==> src/rtl/stream_mux_rr.sv <==
// stream_mux_rr: N-channel valid/ready stream mux, round-robin or fixed select, one register stage
module stream_mux_rr #(
   parameter int N_CH  = 16,
   parameter int WIDTH = 1,
   parameter int SEL_W = $clog2(N_CH)
) (
   input  logic                  clk,
   input  logic                  rst_n,
   input  logic [N_CH*WIDTH-1:0] In_Data,
   input  logic [N_CH-1:0]       In_Valid,
   output logic [N_CH-1:0]       In_Ready,
   input  logic                  Mode,
   input  logic [SEL_W-1:0]      Sel,
   output logic [WIDTH-1:0]      Out_Data,
   output logic [SEL_W-1:0]      Out_Sel,
   output logic                  Out_Valid,
   input  logic                  Out_Ready
);
   logic [SEL_W-1:0] last, rr_idx, idx;
   logic             rr_hit, fx_hit, hit, ld, go;
   always_comb begin
      rr_hit = 1'b0;
      rr_idx = '0;
      for (int i = N_CH; i >= 1; i--) begin
         if (In_Valid[(int'(last) + i) % N_CH]) begin
            rr_hit = 1'b1;
            rr_idx = SEL_W'((int'(last) + i) % N_CH);
         end
      end
   end
   // out-of-range Sel must never grant, so guard before indexing
   assign fx_hit   = (int'(Sel) < N_CH) ? In_Valid[Sel] : 1'b0;
   assign hit      = Mode ? fx_hit : rr_hit;
   assign idx      = Mode ? Sel : rr_idx;
   assign ld       = ~Out_Valid | Out_Ready;
   assign go       = ld & hit;
   assign In_Ready = (rst_n & go) ? N_CH'(1) << idx : '0;
   always_ff @(posedge clk or negedge rst_n) begin
      if (!rst_n) begin
         Out_Valid <= 1'b0;
         Out_Data  <= '0;
         Out_Sel   <= '0;
         last      <= SEL_W'(N_CH - 1);
      end else if (go) begin
         Out_Valid <= 1'b1;
         Out_Data  <= In_Data[idx*WIDTH +: WIDTH];
         Out_Sel   <= idx;
         if (!Mode) last <= idx;
      end else if (Out_Ready) begin
         Out_Valid <= 1'b0;
      end
   end
endmodule

==> config.mk <==
export PLATFORM = asap7
export DESIGN_NAME = stream_mux_rr
export DESIGN_NICKNAME = d
export VERILOG_FILES = /design/src/rtl/stream_mux_rr.sv
export SDC_FILE = /design/constraint.sdc
export NUM_CORES = 1
export LEC_CHECK = 0
export ABC_AREA = 1
export BUFFER_PORTS_ARGS = -buffer_cell BUFx2_ASAP7_75t_R
export CAP_MARGIN = 15
export CORE_MARGIN = 2
export CORE_UTILIZATION = 30
export CORNER = TC
export CTS_CLUSTER_SIZE = 25
export DETAILED_ROUTE_END_ITERATION = 7
export GPL_TIMING_DRIVEN = 0
export HOLD_SLACK_MARGIN = 15.0
export MAX_ROUTING_LAYER = M5
export PLACE_DENSITY = 0.5
export SETUP_SLACK_MARGIN = 20.0
export SYNTH_ARGS = -nofsm -noshare
export SYNTH_HDL_FRONTEND = slang
export SYNTH_SLANG_ARGS = --single-unit
==> constraint.sdc <==
# times in ps, capacitances in fF
create_clock -name clk -period 1155 [get_ports clk]
set_input_delay 346.5 -clock clk [delete_from_list [all_inputs] [get_ports clk]]
set_output_delay 346.5 -clock clk [all_outputs]
set_load 10 [all_outputs]
* Yosys cells after proc, flatten, opt, wreduce, memory -nomap -nowiden
Cells that the tools add are included.
** Operators by class
- Reductions and logical operators :: 18
- Shift-type cells :: 2
- $lt $le $gt $ge :: 17
- Multipliers :: 0
- Mux-type cells :: 87
- Bitwise operators :: 21
- $add $sub $neg :: 16
- Div/mod/pow operators :: 0
- Equal/unequal tests :: 0
** Operators by type and width (count)
- $lt A5 B6 Y1 const B :: 16
- $bmux W1 S4 :: 17
- $mux W4 :: 17
- $reduce_or A4 Y1 :: 16
- $mux W1 :: 52
- $add A4 B4 Y4 const B :: 8
- $add A4 B3 Y4 const B :: 4
- $and A1 B1 Y1 const A :: 16
- $mux W16 :: 1
- $shiftx A16 B5 Y1 :: 1
- $shl A1 B4 Y16 const A :: 1
- $add A4 B1 Y4 const B :: 2
- $add A4 B2 Y4 const B :: 2
- $lt A4 B5 Y1 const B :: 1
- $and A1 B1 Y1 :: 2
- $not A1 Y1 :: 2
- $reduce_and A2 Y1 :: 1
- $reduce_bool A2 Y1 :: 1
- $or A1 B1 Y1 :: 1
** Word-level totals
- Memories :: 0
- Bits in registers :: 10
- Input bits :: 40
- ROM bits :: 0
- Memory bits (writable) :: 0
- Bits in latches :: 0

* Longest topological paths before layout
Gate-level depths: netlist (run 1).
- Depth in word-level cells :: 26
- Gate-level depth with buffers :: 25
- Depth with buffers taken out :: 24

* Least setup slack after synthesis (run 1)
No wires, ideal clock.
- Path kind :: input to output
- Start :: input port In_Valid[6]
- End :: output port In_Ready[1]
- Arrival :: 770.5 ps
- Setup slack :: 38.0 ps
- Stages on the path :: 23
- Path through :: INVx1 -> NOR2x1 -> NOR2x1 -> NAND2x1 -> NAND2x1 -> NOR2x1 -> OAI21x1 -> NAND2x2 -> INVx3 -> AOI21x1 -> OAI21x1 -> AOI21x1 -> NAND2x1 -> INVx2 -> OAI21x1 -> AOI21x1 -> OAI21x1 -> AOI21x1 -> NOR2x2 -> INVx3 -> NOR2x1 -> NAND2x1 -> NOR2x1
** Between the ends
- Word-level cells in the longest chain between the ends :: 23
** RTL lines
- start, declared :: line 10 : input logic [N_CH-1:0] In_Valid,
- $bmux W1 S4 :: line 25 : if (In_Valid[(int'(last) + i) % N_CH]) begin
- $mux W1 (implied by the code) (2 in series) :: line 25
- $mux W1 (16 in series) :: line 25
- $mux W1 :: line 33 : assign hit = Mode ? fx_hit : rr_hit;
- $and A1 B1 Y1 :: line 36 : assign go = ld & hit;
- $and A1 B1 Y1 :: line 37 : assign In_Ready = (rst_n & go) ? N_CH'(1) << idx : '0;
- $mux W16 (*) :: line 37
- end, declared :: line 11 : output logic [N_CH-1:0] In_Ready,
Every way passes the cells marked *; elsewhere a longest branch is shown, timed or not. The select of a mux whose other input is x is not followed.

* Final worst setup path (run 1)
- Start :: input port In_Valid[0]
- End :: output port In_Ready[13]
The elaborated chain is that of the path after synthesis.

==> run summary, run 1 <==
The max-slew violation total from the final report was 0. The die covers 307 um2. The worst setup margin is 37.8 ps, and the final worst-path cycle share is 96.7%.

In this run the clock root is driven by a BUFx4_ASAP7_75t_R. The library cell contributing the largest single delay on the critical path was AND3x2_ASAP7_75t_R. The relative max-transition margin is 67.1%, and the post-detailed-placement cell area is 62.5 um2. The first global-routing pass estimated 2390 um of wire.

After the flow finishes, the layout carries non-filler instances totaling 764. The total of warnings raised by yosys was 1; the sum of buffers and inverters on the critical path was 5. By area the synthesized netlist is led by OAI21x1_ASAP7_75t_R 16%, AO21x1_ASAP7_75t_R 13%, AOI21x1_ASAP7_75t_R 13%, NOR2x1_ASAP7_75t_R 12%, INVx1_ASAP7_75t_R 7.4%. Setup repair after global routing could not meet its margin everywhere.

Once layout is done, the placed cells without fillers occupy 66.9 um2. For this run the aggregate overflow at the end of global routing stands at 0. Row generation in the floorplan step produced 49 rows.

The element type at the critical path start is a primary input. For this run, the slowest stage of the critical path takes 28 ps. Pin count of the biggest net entering global routing: 12. The number of storage elements in the synthesis netlist was 10.

Cell family contributing the most delay on the critical path: compound AO/OA/AOI/OAI gates. The fmax was 895 MHz; the post-placement cell count was 735. The floorplan step set the die width to 17.5 um. The logs give 707 for the total number of nets in the final design and 0 for the remaining design rule violation count. The clock arrives with 1.81 ps of skew. The initial utilization of the core area, before any placement, comes to 30.9%. The clock passes through at most 2 buffers. In this run, post-CTS hold repair placed 0 buffers. Area share of the largest cell type after synthesis: 16.1%.

Required time reported for the critical path endpoint: 809 ps. For the antenna violation net count after detailed routing, the log shows 0. Counting distinct cell types in the post-synthesis netlist gives 30.

The transition time at the pin with the least slew margin works out to 105 ps. The placer congestion estimate was 0.634. The final cell utilization of the core came out at 37.6%. The number of antenna repair diodes was 0. The total number of clock tree sinks was 10. The type of the most critical hold path is reg2reg. The die extent in y works out to 17.5 um. The worst setup path is captured at an output pin. Maximum level of the CTS H-tree: 1.

Across the run, the number of max-cap violations was 0. TritonCTS built the clock tree. The run finished with clean final reports.

After synthesis, the mean cell area works out to 0.0966 um2. The core region is 178 um2. Clock-pin slew was measured on the worst setup and hold paths at 16 ps.

The count of mapped cells out of synthesis was 569. The critical path goes through BUFx2 > INVx2 > NOR2x1 > OAI21x1 > AOI21x1 > OAI21x1 > NAND2x1 > NAND2x1 > AOI21x1 > OAI21x1 > AOI21x1 > NAND2x1 > INVx2 > OAI21x1 > AOI21x1 > OAI21x1 > AOI21x1 > NOR2x2 > INVx3 > NOR2x1 > AND2x2 > AND3x2 > BUFx6f. The insertion delay of the later-clocked pin in the worst-skew pair came out at 47 ps. The worst-path maximum fanout came out at 4. The tools report the total count of hold-check failures in the final report as 0. Dividing the detail-routed wire length by the instance count gives 2.04 um. Summed over all nets, the half-perimeter wirelength after detailed placement is 1350 um. Setup violations remaining at the end of the flow were counted as 0. At the worst endpoint, the arrival time is 771 ps. The synthesized design spends more area on one cell type than any other, namely OAI21x1_ASAP7_75t_R.

The logs give 5019 for the via count and 3 for the number of CTS-inserted buffers. The fraction of final layout cells sized beyond drive strength 1 works out to 31.5%. Global routing used 7.81% of the available tracks across all layers.

The number of global-route vias before repair was 4659. Summing the sequential cell areas from Yosys gives 6.90% of the chip area. The mapped netlist covers 55.0 um2.

The number of vias per cell after detailed routing is 6.57, and the M2 wire length is 626 um. The run gives 766 um as the length of routed M3 wiring. The number of port buffers is 59, and the I/O pin count is 62. The first routing iteration left 61 violations. The pre-CTS worst setup slack is -37.1 ps. The sum of routed wire length over all layers came out at 1560 um. The first detailed-routing pass took 4 iterations. The post-route minimum period is 1117 ps. The layout overhead on the synthesized area was 21.6%. The critical path class was in2out. The wire length on M4 is 103 um.
## layer usage
metal	global-route usage (%)	part of all wire (%)
M7	-	0
M6	-	0
M5	1.27	4.2
M4	1.15	6.6
M3	12.6	49
M2	13.9	40
## final timing paths
path | start | endpoint | slack, ps | cells past startpoint
worst max register to register | last[1]$_DFFE_PN1P_ | Out_Data$_DFFE_PN0P_ | 546 | 22
worst min register to register | Out_Sel[3]$_DFFE_PN0P_ | Out_Sel[3]$_DFFE_PN0P_ | 57 | 1
worst min-delay path | Out_Sel[3]$_DFFE_PN0P_ | Out_Sel[3]$_DFFE_PN0P_ | 57 | 1
worst max-delay path | In_Valid[0] | In_Ready[13] | 38 | 23
max in group asynchronous | rst_n | last[1]$_DFFE_PN1P_ | 818 | 1
min in group asynchronous | rst_n | Out_Sel[3]$_DFFE_PN0P_ | 299 | 1
## through the flow
stage | TNS [ps] | hold slack [ps]
detailed placement | -473 | 57.6
global placement | -417 | 56.9
floorplan | 0 | 55.1
finish | 0 | 56.6
global route | 0 | 58.7
CTS | 0 | 57.3
## layout make-up
class                   count  area, um2
fillers                   976        111
multi-input cells         436       45.1
tie cells                  10      0.437
plain buffers              18       1.97
well taps                  98       2.86
flip-flops and latches     10       3.79
inverters                 104       4.90
clock buffers               4      0.481
repair buffers             84       7.38
## synth_stat cells
master,count
AND5x1_ASAP7_75t_R,1
AND4x1_ASAP7_75t_R,3
OAI21x1_ASAP7_75t_R,76
AO32x1_ASAP7_75t_R,1
NOR2x2_ASAP7_75t_R,2
AND3x2_ASAP7_75t_R,4
OR2x2_ASAP7_75t_R,2
NAND2x1_ASAP7_75t_R,44
NAND3x1_ASAP7_75t_R,9
XNOR2x2_ASAP7_75t_R,2
AOI21x1_ASAP7_75t_R,60
NAND2x2_ASAP7_75t_R,1
AND3x1_ASAP7_75t_R,4
NOR3x1_ASAP7_75t_R,3
BUFx12f_ASAP7_75t_R,2
BUFx3_ASAP7_75t_R,6
BUFx4f_ASAP7_75t_R,1
INVx3_ASAP7_75t_R,3
BUFx2_ASAP7_75t_R,7
DFFASRHQNx1_ASAP7_75t_R,10
AND2x2_ASAP7_75t_R,39
OA21x2_ASAP7_75t_R,19
AOI211x1_ASAP7_75t_R,1
BUFx6f_ASAP7_75t_R,2
TIEHIx1_ASAP7_75t_R,1
AO21x1_ASAP7_75t_R,80
INVx1_ASAP7_75t_R,93
XOR2x2_ASAP7_75t_R,8
INVx2_ASAP7_75t_R,8
NOR2x1_ASAP7_75t_R,77
## registers in the layout (all words and copies together) (netlist names)
signal,count
Out_Data,1
last,4
Out_Valid,1
Out_Sel,4
## logic make-up after synthesis
group           share of synthesized area, %
compound gates                          45.6
simple gates                            32.2
buf+inv                                 12.2
xor+xnor                                2.92
flops                                   6.90
other cells                           0.0796
## cell usage in the layout (no fill, tap or decap), drive strengths merged
cell type and n:
AO32 1, AND3 8, DFFASRHQN 10, NAND2 45, AND4 3, BUF 106
NOR2 79, TIEHI 10, XOR2 8, INV 104, OA21 19, AND5 1
XNOR2 2, OAI21 76, OR2 2, AOI211 1, AOI21 60, NOR3 3
AO21 80, NAND3 9, AND2 39
## what timing repair did
action | CTS | global route
resized for setup | 13 | 46
setup buffers | 13 | 12
setup endpoints to repair | 16 | 16
pin swaps | 7 | 32
Power of run 1 is not shown: default switching activity piles up to over one toggle a cycle in this logic, so the estimate is an artifact.
==> run 2: changes to the inputs <==
Clock period 1155 ps to 1370 ps, I/O delays scaled along.
==> run summary, run 2 (synthesis gave the netlist of run 1 again) <==
For the area enclosed by the die boundary, the log shows 307 um2 (unchanged). The data arrival time of the critical path is 914 ps (+143 ps), and the sum of buffers and inverters on the critical path is 6 (+1). The tools report the element type at the critical path start as a primary input. The run gives 953 (-2.4%) as the fill cell total of the finished layout. The pin count of the biggest net entering global routing was 12 (unchanged).

The worst hold path stage count works out to 1 (unchanged). For the worst clock skew, the log shows 1.73 ps (-0.0811 ps). The number of port buffers was 59 (unchanged); the detailed placer's ending HPWL was 1350 um (unchanged). For the sum of routed wire length over all layers, the log shows 1530 um (-2.3%).

The tools report the all-layer global routing usage as 7.73% (-0.076 points). The max-slew violation total from the final report is 0 (unchanged), and the worst-path maximum fanout is 9 (+5). The worst path uses 96.7% of the clock period. Critical path class: in2out.

The total count of hold-check failures in the final report is 0 (unchanged), and the insertion delay of the later-clocked pin in the worst-skew pair is 47 ps (about the same). The tools report the via count as 4866 (-3.0%). The library cells used most frequently in the layout, excluding fill and tap cells, are 93 x INVx1_ASAP7_75t_R, 80 x AO21x1_ASAP7_75t_R, 77 x NOR2x1_ASAP7_75t_R. The multi-input gate area in the final layout was 44.4 um2 (-1.4%); the clock input transition at the sequential cells of the worst setup and hold paths was 15 ps (about the same). The transition time at the pin with the least slew margin is 104 ps (-1.22 ps). The reported max-cap violation count was 0 (unchanged); the footprint of the flip-flops and latches was 3.79 um2 (unchanged). Antenna violation net count after detailed routing: 0 (unchanged).

The fraction of final layout cells sized beyond drive strength 1 was 26.4% (-5.2 points); the internal reg-to-reg setup slack was 769 ps (+224 ps). The number of buffers inserted by post-CTS setup repair is 0 (-13), and the remaining design rule violation count is 0 (unchanged). Hold-fix buffer count after cts: 0 (unchanged). The remaining global-route overflow was 0 (unchanged). The I/O pin count is 62 (unchanged). The die span in x is 17.5 um (unchanged). The placer congestion estimate came out at 0.634 (unchanged).

The die extent in y is 17.5 um (unchanged). The logs give 682 (-3.5%) for the total number of nets in the final design and 0 (-13) for the number of gates given a new drive strength after cts. The depth of the worst register-to-register path works out to 19 (-14%). The tools report the number of rows in the core area as 49 (unchanged). The required time reported for the critical path endpoint is 959 ps (+150 ps), and the DRC violation total after the first TritonRoute iteration is 90 (+48%). The number of cells on the critical path is 25 (+8.7%). Initial cell density of the core: 30.9% (unchanged). The routed wire length per instance came out at 2.06 um (+1.0%). The fmax was 755 MHz. The library cell contributing the largest single delay on the critical path was AOI21x1_ASAP7_75t_R. The largest registers in the layout are Out_Sel x4, last x4.

The type of element capturing the critical path is an output pin. Broken down by cell family, the worst path's largest delay share belongs to simple AND/OR/NAND/NOR gates. The type of the most critical hold path is reg2reg. For the number of antenna repair diodes, the log shows 0 (unchanged). The library cell used most frequently in the layout, excluding fill and tap cells, is INVx1_ASAP7_75t_R. Maximum buffer depth of the clock tree: 2 (unchanged). The tools report the wire length of the first global-routing pass as 2370 um (-1.0%). TritonCTS built the clock tree.

The number of vias per cell after detailed routing is 6.58 (+0.23%), and the worst hold-check slack is 56.6 ps (-0.0868 ps). The tools report the core footprint as 178 um2 (unchanged). Setup repair after global routing left no endpoint under its margin.

The aggregate negative setup slack is 0 ps (unchanged), and the maximum level of the CTS H-tree is 1 (unchanged). The number of CTS-inserted buffers is 3 (unchanged). For the length of the first detailed-routing pass in iterations, the log shows 2 (-2).

The number of global-route vias before repair was 4569 (-1.9%). The worst path in the final design needs a cycle of 1325 ps, including I/O delays and setup. The total number of clock tree sinks was 10 (unchanged).

The run finished with clean final reports. Relative to the synthesized area, the layout overhead comes to 14.6%. The worst stage delay on the critical path was 52 ps (+24 ps).

The relative max-transition margin is 67.4% (+0.38 points), and the number of setup violations in the final report is 0 (unchanged). The clock tree root buffer cell was BUFx4_ASAP7_75t_R.
## run 2: metal layers
metal	GRT usage [%]	routed length, um	vias up
M3	12.3	731	196
M1	-	-	1986
M7	-	0	-
M2	13.9	637	2634
M6	-	0	0
M5	1.28	70	0
M4	1.14	86	50
## run 2: through the flow
stage / instances / setup WS (ps) / instance area, um2 / util [%]
2_1_floorplan: 578 / 124 / 55.4 / -
3_3_place_gp: 735 / 52.1 / 62.5 / 35.1
3_5_place_dp: 735 / 48.9 / 62.5 / 35.1
4_1_cts: 739 / 48.4 / 63.0 / 35.4
5_1_grt: 739 / 21.9 / 63.0 / 35.4
6_report: 739 / 45.2 / 63.0 / 35.4
## run 2: layout make-up
class / count / area share [%]
Timing Repair Buffer: 59 / 6.83
Clock buffer: 4 / 0.764
Buffer: 18 / 3.12
Tap cell: 98 / 4.54
Sequential cell: 10 / 6.02
Inverter: 104 / 7.54
Tie cell: 10 / 0.694
Multi-Input combinational cell: 436 / 70.5
## run 2: worst register-to-register path, stage delays in order, from the launching register on
cell and delay [ps]:
DFFASRHQNx1_ASAP7_75t_R 78, BUFx12f_ASAP7_75t_R 31, XNOR2x2_ASAP7_75t_R 55, AOI21x1_ASAP7_75t_R 51, AOI21x1_ASAP7_75t_R 32, NOR2x1_ASAP7_75t_R 24
NOR2x1_ASAP7_75t_R 22, NOR2x1_ASAP7_75t_R 28, INVx2_ASAP7_75t_R 20, AO21x1_ASAP7_75t_R 30, INVx1_ASAP7_75t_R 14, OAI21x1_ASAP7_75t_R 13
AOI21x1_ASAP7_75t_R 15, OAI21x1_ASAP7_75t_R 13, AOI21x1_ASAP7_75t_R 52, OA21x2_ASAP7_75t_R 43, OAI21x1_ASAP7_75t_R 11, NAND3x1_ASAP7_75t_R 23
NAND3x1_ASAP7_75t_R 15, NAND2x1_ASAP7_75t_R 15
## run 2: final timing paths
path / startpoint / end
max: In_Valid[6] / In_Ready[7]
min: Out_Sel[3]$_DFFE_PN0P_ / Out_Sel[3]$_DFFE_PN0P_
max reg2reg: last[1]$_DFFE_PN1P_ / Out_Data$_DFFE_PN0P_
min reg2reg: Out_Sel[3]$_DFFE_PN0P_ / Out_Sel[3]$_DFFE_PN0P_
max in group asynchronous: rst_n / last[1]$_DFFE_PN1P_
min in group asynchronous: rst_n / Out_Sel[3]$_DFFE_PN0P_
Power of run 2 is left out for the same reason.
==> run 3: changes to the inputs <==
Settings changed: BUFFER_PORTS_ARGS -buffer_cell BUFx2_ASAP7_75t_R to -buffer_cell BUFx4_ASAP7_75t_R, GPL_ROUTABILITY_DRIVEN set to 0.
==> run summary, run 3 (synthesis gave the netlist of run 1 again) <==
Library cell contributing the largest single delay on the critical path: OAI21x1_ASAP7_75t_R. Worst clock skew: 1.83 ps (+0.0925 ps). The transition time at the pin with the least slew margin came out at 101 ps (-3.44 ps). Grouping stages by cell kind, the critical path spends the most delay in simple AND/OR/NAND/NOR gates. The critical path goes through BUFx4 > INVx1 > NOR2x1 > NOR2x1 > NAND2x1 > NAND2x1 > NOR2x1 > INVx1 > AND2x2 > OA21x2 > INVx1 > AO21x1 > INVx1 > OAI21x1 > AOI21x1 > OAI21x1 > AOI21x1 > OAI21x1 > OAI21x1 > NOR2x1 > AND2x2 > AND2x2 > BUFx4. TritonCTS built the clock tree. The wire length on M4 is 61 um (-29%), and the number of CTS-inserted buffers is 3 (unchanged). The routed wire length per instance is 2.05 um (-0.67%).

The logs give 178 um2 (unchanged) for the core footprint and 636 um (-0.16%) for the M2 wire length. The tools report the antenna violation net count after detailed routing as 0 (unchanged). Leaving out fill and tap cells, the most frequent cell in the layout is INVx1_ASAP7_75t_R. The length of routed M3 wiring is 751 um (+2.7%), and the total number of clock tree sinks is 10 (unchanged). The insertion delay of the later-clocked pin in the worst-skew pair was 47 ps (about the same). The maximum buffer depth of the clock tree was 2 (unchanged); the depth of the worst register-to-register path was 21 (+2). The worst setup path is of the in2out kind. In the final layout, the registers with the most flip-flops are Out_Sel x4, last x4. Die span in x: 17.5 um (unchanged). The remaining design rule violation count is 0 (unchanged).

The type of element capturing the critical path is an output pin. The detailed placer's ending HPWL was 1370 um (+1.2%). Reported max-cap violation count: 0 (unchanged). The logs give 307 um2 (unchanged) for the area enclosed by the die boundary and 12.6% (+0.23 points) for the M3 track utilization from global routing.

The wire length of the first global-routing pass is 2380 um (+0.55%). The sum of buffers and inverters on the critical path is 6 (unchanged). The post-placement cell count was 735 (unchanged); the relative max-transition margin was 68.5% (+1.1 points). The die extent in y is 17.5 um (unchanged). The data arrival time of the critical path was 899 ps (-15 ps); the number of vias per cell after detailed routing was 6.46 (-1.9%). The all-layer global routing usage came out at 7.77% (+0.039 points). The logs give 3 (+1) for the length of the first detailed-routing pass in iterations and 0 (unchanged) for the number of antenna repair diodes. The run gives 766 ps (-3 ps) as the internal reg-to-reg setup slack. The worst hold path stage count came out at 1 (unchanged). The number of global-route vias before repair is 4568 (-0.022%), and the maximum level of the CTS H-tree is 1 (unchanged). The tools report the M4 global-route usage as 1.06% (-0.077 points). The run gives 743 (+0.54%) as the final cell count without fillers. Max-slew violation total from the final report: 0 (unchanged). The final worst-path cycle share is 95.6% (-1.1 points). The final cell utilization of the core is 36.6% (+1.2 points). Leaving out fill and tap cells, the most frequent cells in the layout are 93 x INVx1_ASAP7_75t_R, 80 x AO21x1_ASAP7_75t_R, 77 x NOR2x1_ASAP7_75t_R.

The sum of routed wire length over all layers was 1520 um (-0.13%). The type of the most critical hold path was reg2reg. The number of rows in the core area is 49 (unchanged).

The number of port buffers was 59 (unchanged); the total number of nets in the final design was 686 (+0.59%). The layout overhead on the synthesized area was 18.4%; the worst-path maximum fanout was 8 (-1). The total count of hold-check failures in the final report is 0 (unchanged), and the via count is 4798 (-1.4%). The fraction of final layout cells sized beyond drive strength 1 is 26.8% (+0.46 points), and the aggregate negative setup slack is 0 ps (unchanged).

The number of cells on the critical path is 23 (-8.0%), and the required time reported for the critical path endpoint is 959 ps (about the same). For the remaining global-route overflow, the log shows 0 (unchanged). The tools report the element type at the critical path start as a primary input. The tree is rooted in a BUFx4_ASAP7_75t_R. The tools report the pin count of the biggest net entering global routing as 12 (unchanged). Most heavily used metal layer in global routing: M2.

The M2 routing resource usage after global routing was 13.6% (-0.25 points); the number of setup violations in the final report was 0 (unchanged). The initial cell density of the core was 30.9% (unchanged); the fmax was 764 MHz (+1.2%). The clock input transition at the sequential cells of the worst setup and hold paths is 14 ps (about the same). The post-route minimum period is 1310 ps (-15.2 ps). Setup repair after global routing left no endpoint under its margin. The worst stage delay on the critical path came out at 50 ps (-2 ps).

Hold-fix buffer count after cts: 0 (unchanged). The run gives 62 (unchanged) as the I/O pin count. The tools report the DRC violation total after the first TritonRoute iteration as 82 (-8.9%). The run finished with clean final reports.
[run 3: cell types whose count changed in the layout (fill, tap and decap cells not counted), sizes merged]
cell  change
BUF       +4
[run 3: metrics by stage]
stage | hold slack, ps | setup WS, ps | instance area, um2
after floorplan | 55.1 | 124 | 55.4
after global placement | 56.9 | 45.5 | 64.2
after detailed placement | 60.4 | 42.8 | 64.2
after CTS | 59.6 | 42.4 | 64.7
after global routing | 61.1 | 38.2 | 65.1
final | 58.6 | 60.4 | 65.1
[run 3: layout make-up]
| cell class | instances | area (um2) |
|---|---|---|
| fillers | 972 | 113 |
| multi-input cells | 436 | 44.4 |
| repair buffers | 63 | 6.37 |
| inverters | 104 | 4.75 |
| flip-flops and latches | 10 | 3.79 |
| well taps | 98 | 2.86 |
| plain buffers | 18 | 1.97 |
| clock buffers | 4 | 0.481 |
| tie cells | 10 | 0.437 |
[run 3: final timing paths]
kind	start	end
setup reg to reg	last[1]$_DFFE_PN1P_	Out_Data$_DFFE_PN0P_
hold reg to reg	Out_Sel[3]$_DFFE_PN0P_	Out_Sel[3]$_DFFE_PN0P_
max in group asynchronous	rst_n	last[2]$_DFFE_PN1P_
setup / recovery	In_Valid[6]	In_Ready[4]
hold / removal	Out_Sel[3]$_DFFE_PN0P_	Out_Sel[3]$_DFFE_PN0P_
min in group asynchronous	rst_n	Out_Valid$_DFFE_PN0P_
[run 3: worst register-to-register path, delay by kind of cell (launching register included)]
kind	cells	stage delay [ps]
AOI/OAI and AO/OA	12	275
buffers and inverters	4	94
and+or+nand+nor	4	84
DFF	1	78
xor gates and xnor gates	1	55
[run 3: per-layer routing]
metal | vias to the layer above | share of wire, %
M1 | 1994 | -
M2 | 2604 | 42
M3 | 146 | 49
M4 | 54 | 4.0
M5 | 0 | 4.9
M6 | 0 | 0
M7 | - | 0
[run 3: what timing repair did]
action / 4_1_cts / 5_1_grt
endpoints found under the setup margin: 0 / 4
gates resized for setup: 0 / 0
setup buffers: 0 / 4
Power of run 3 is left out for the same reason.
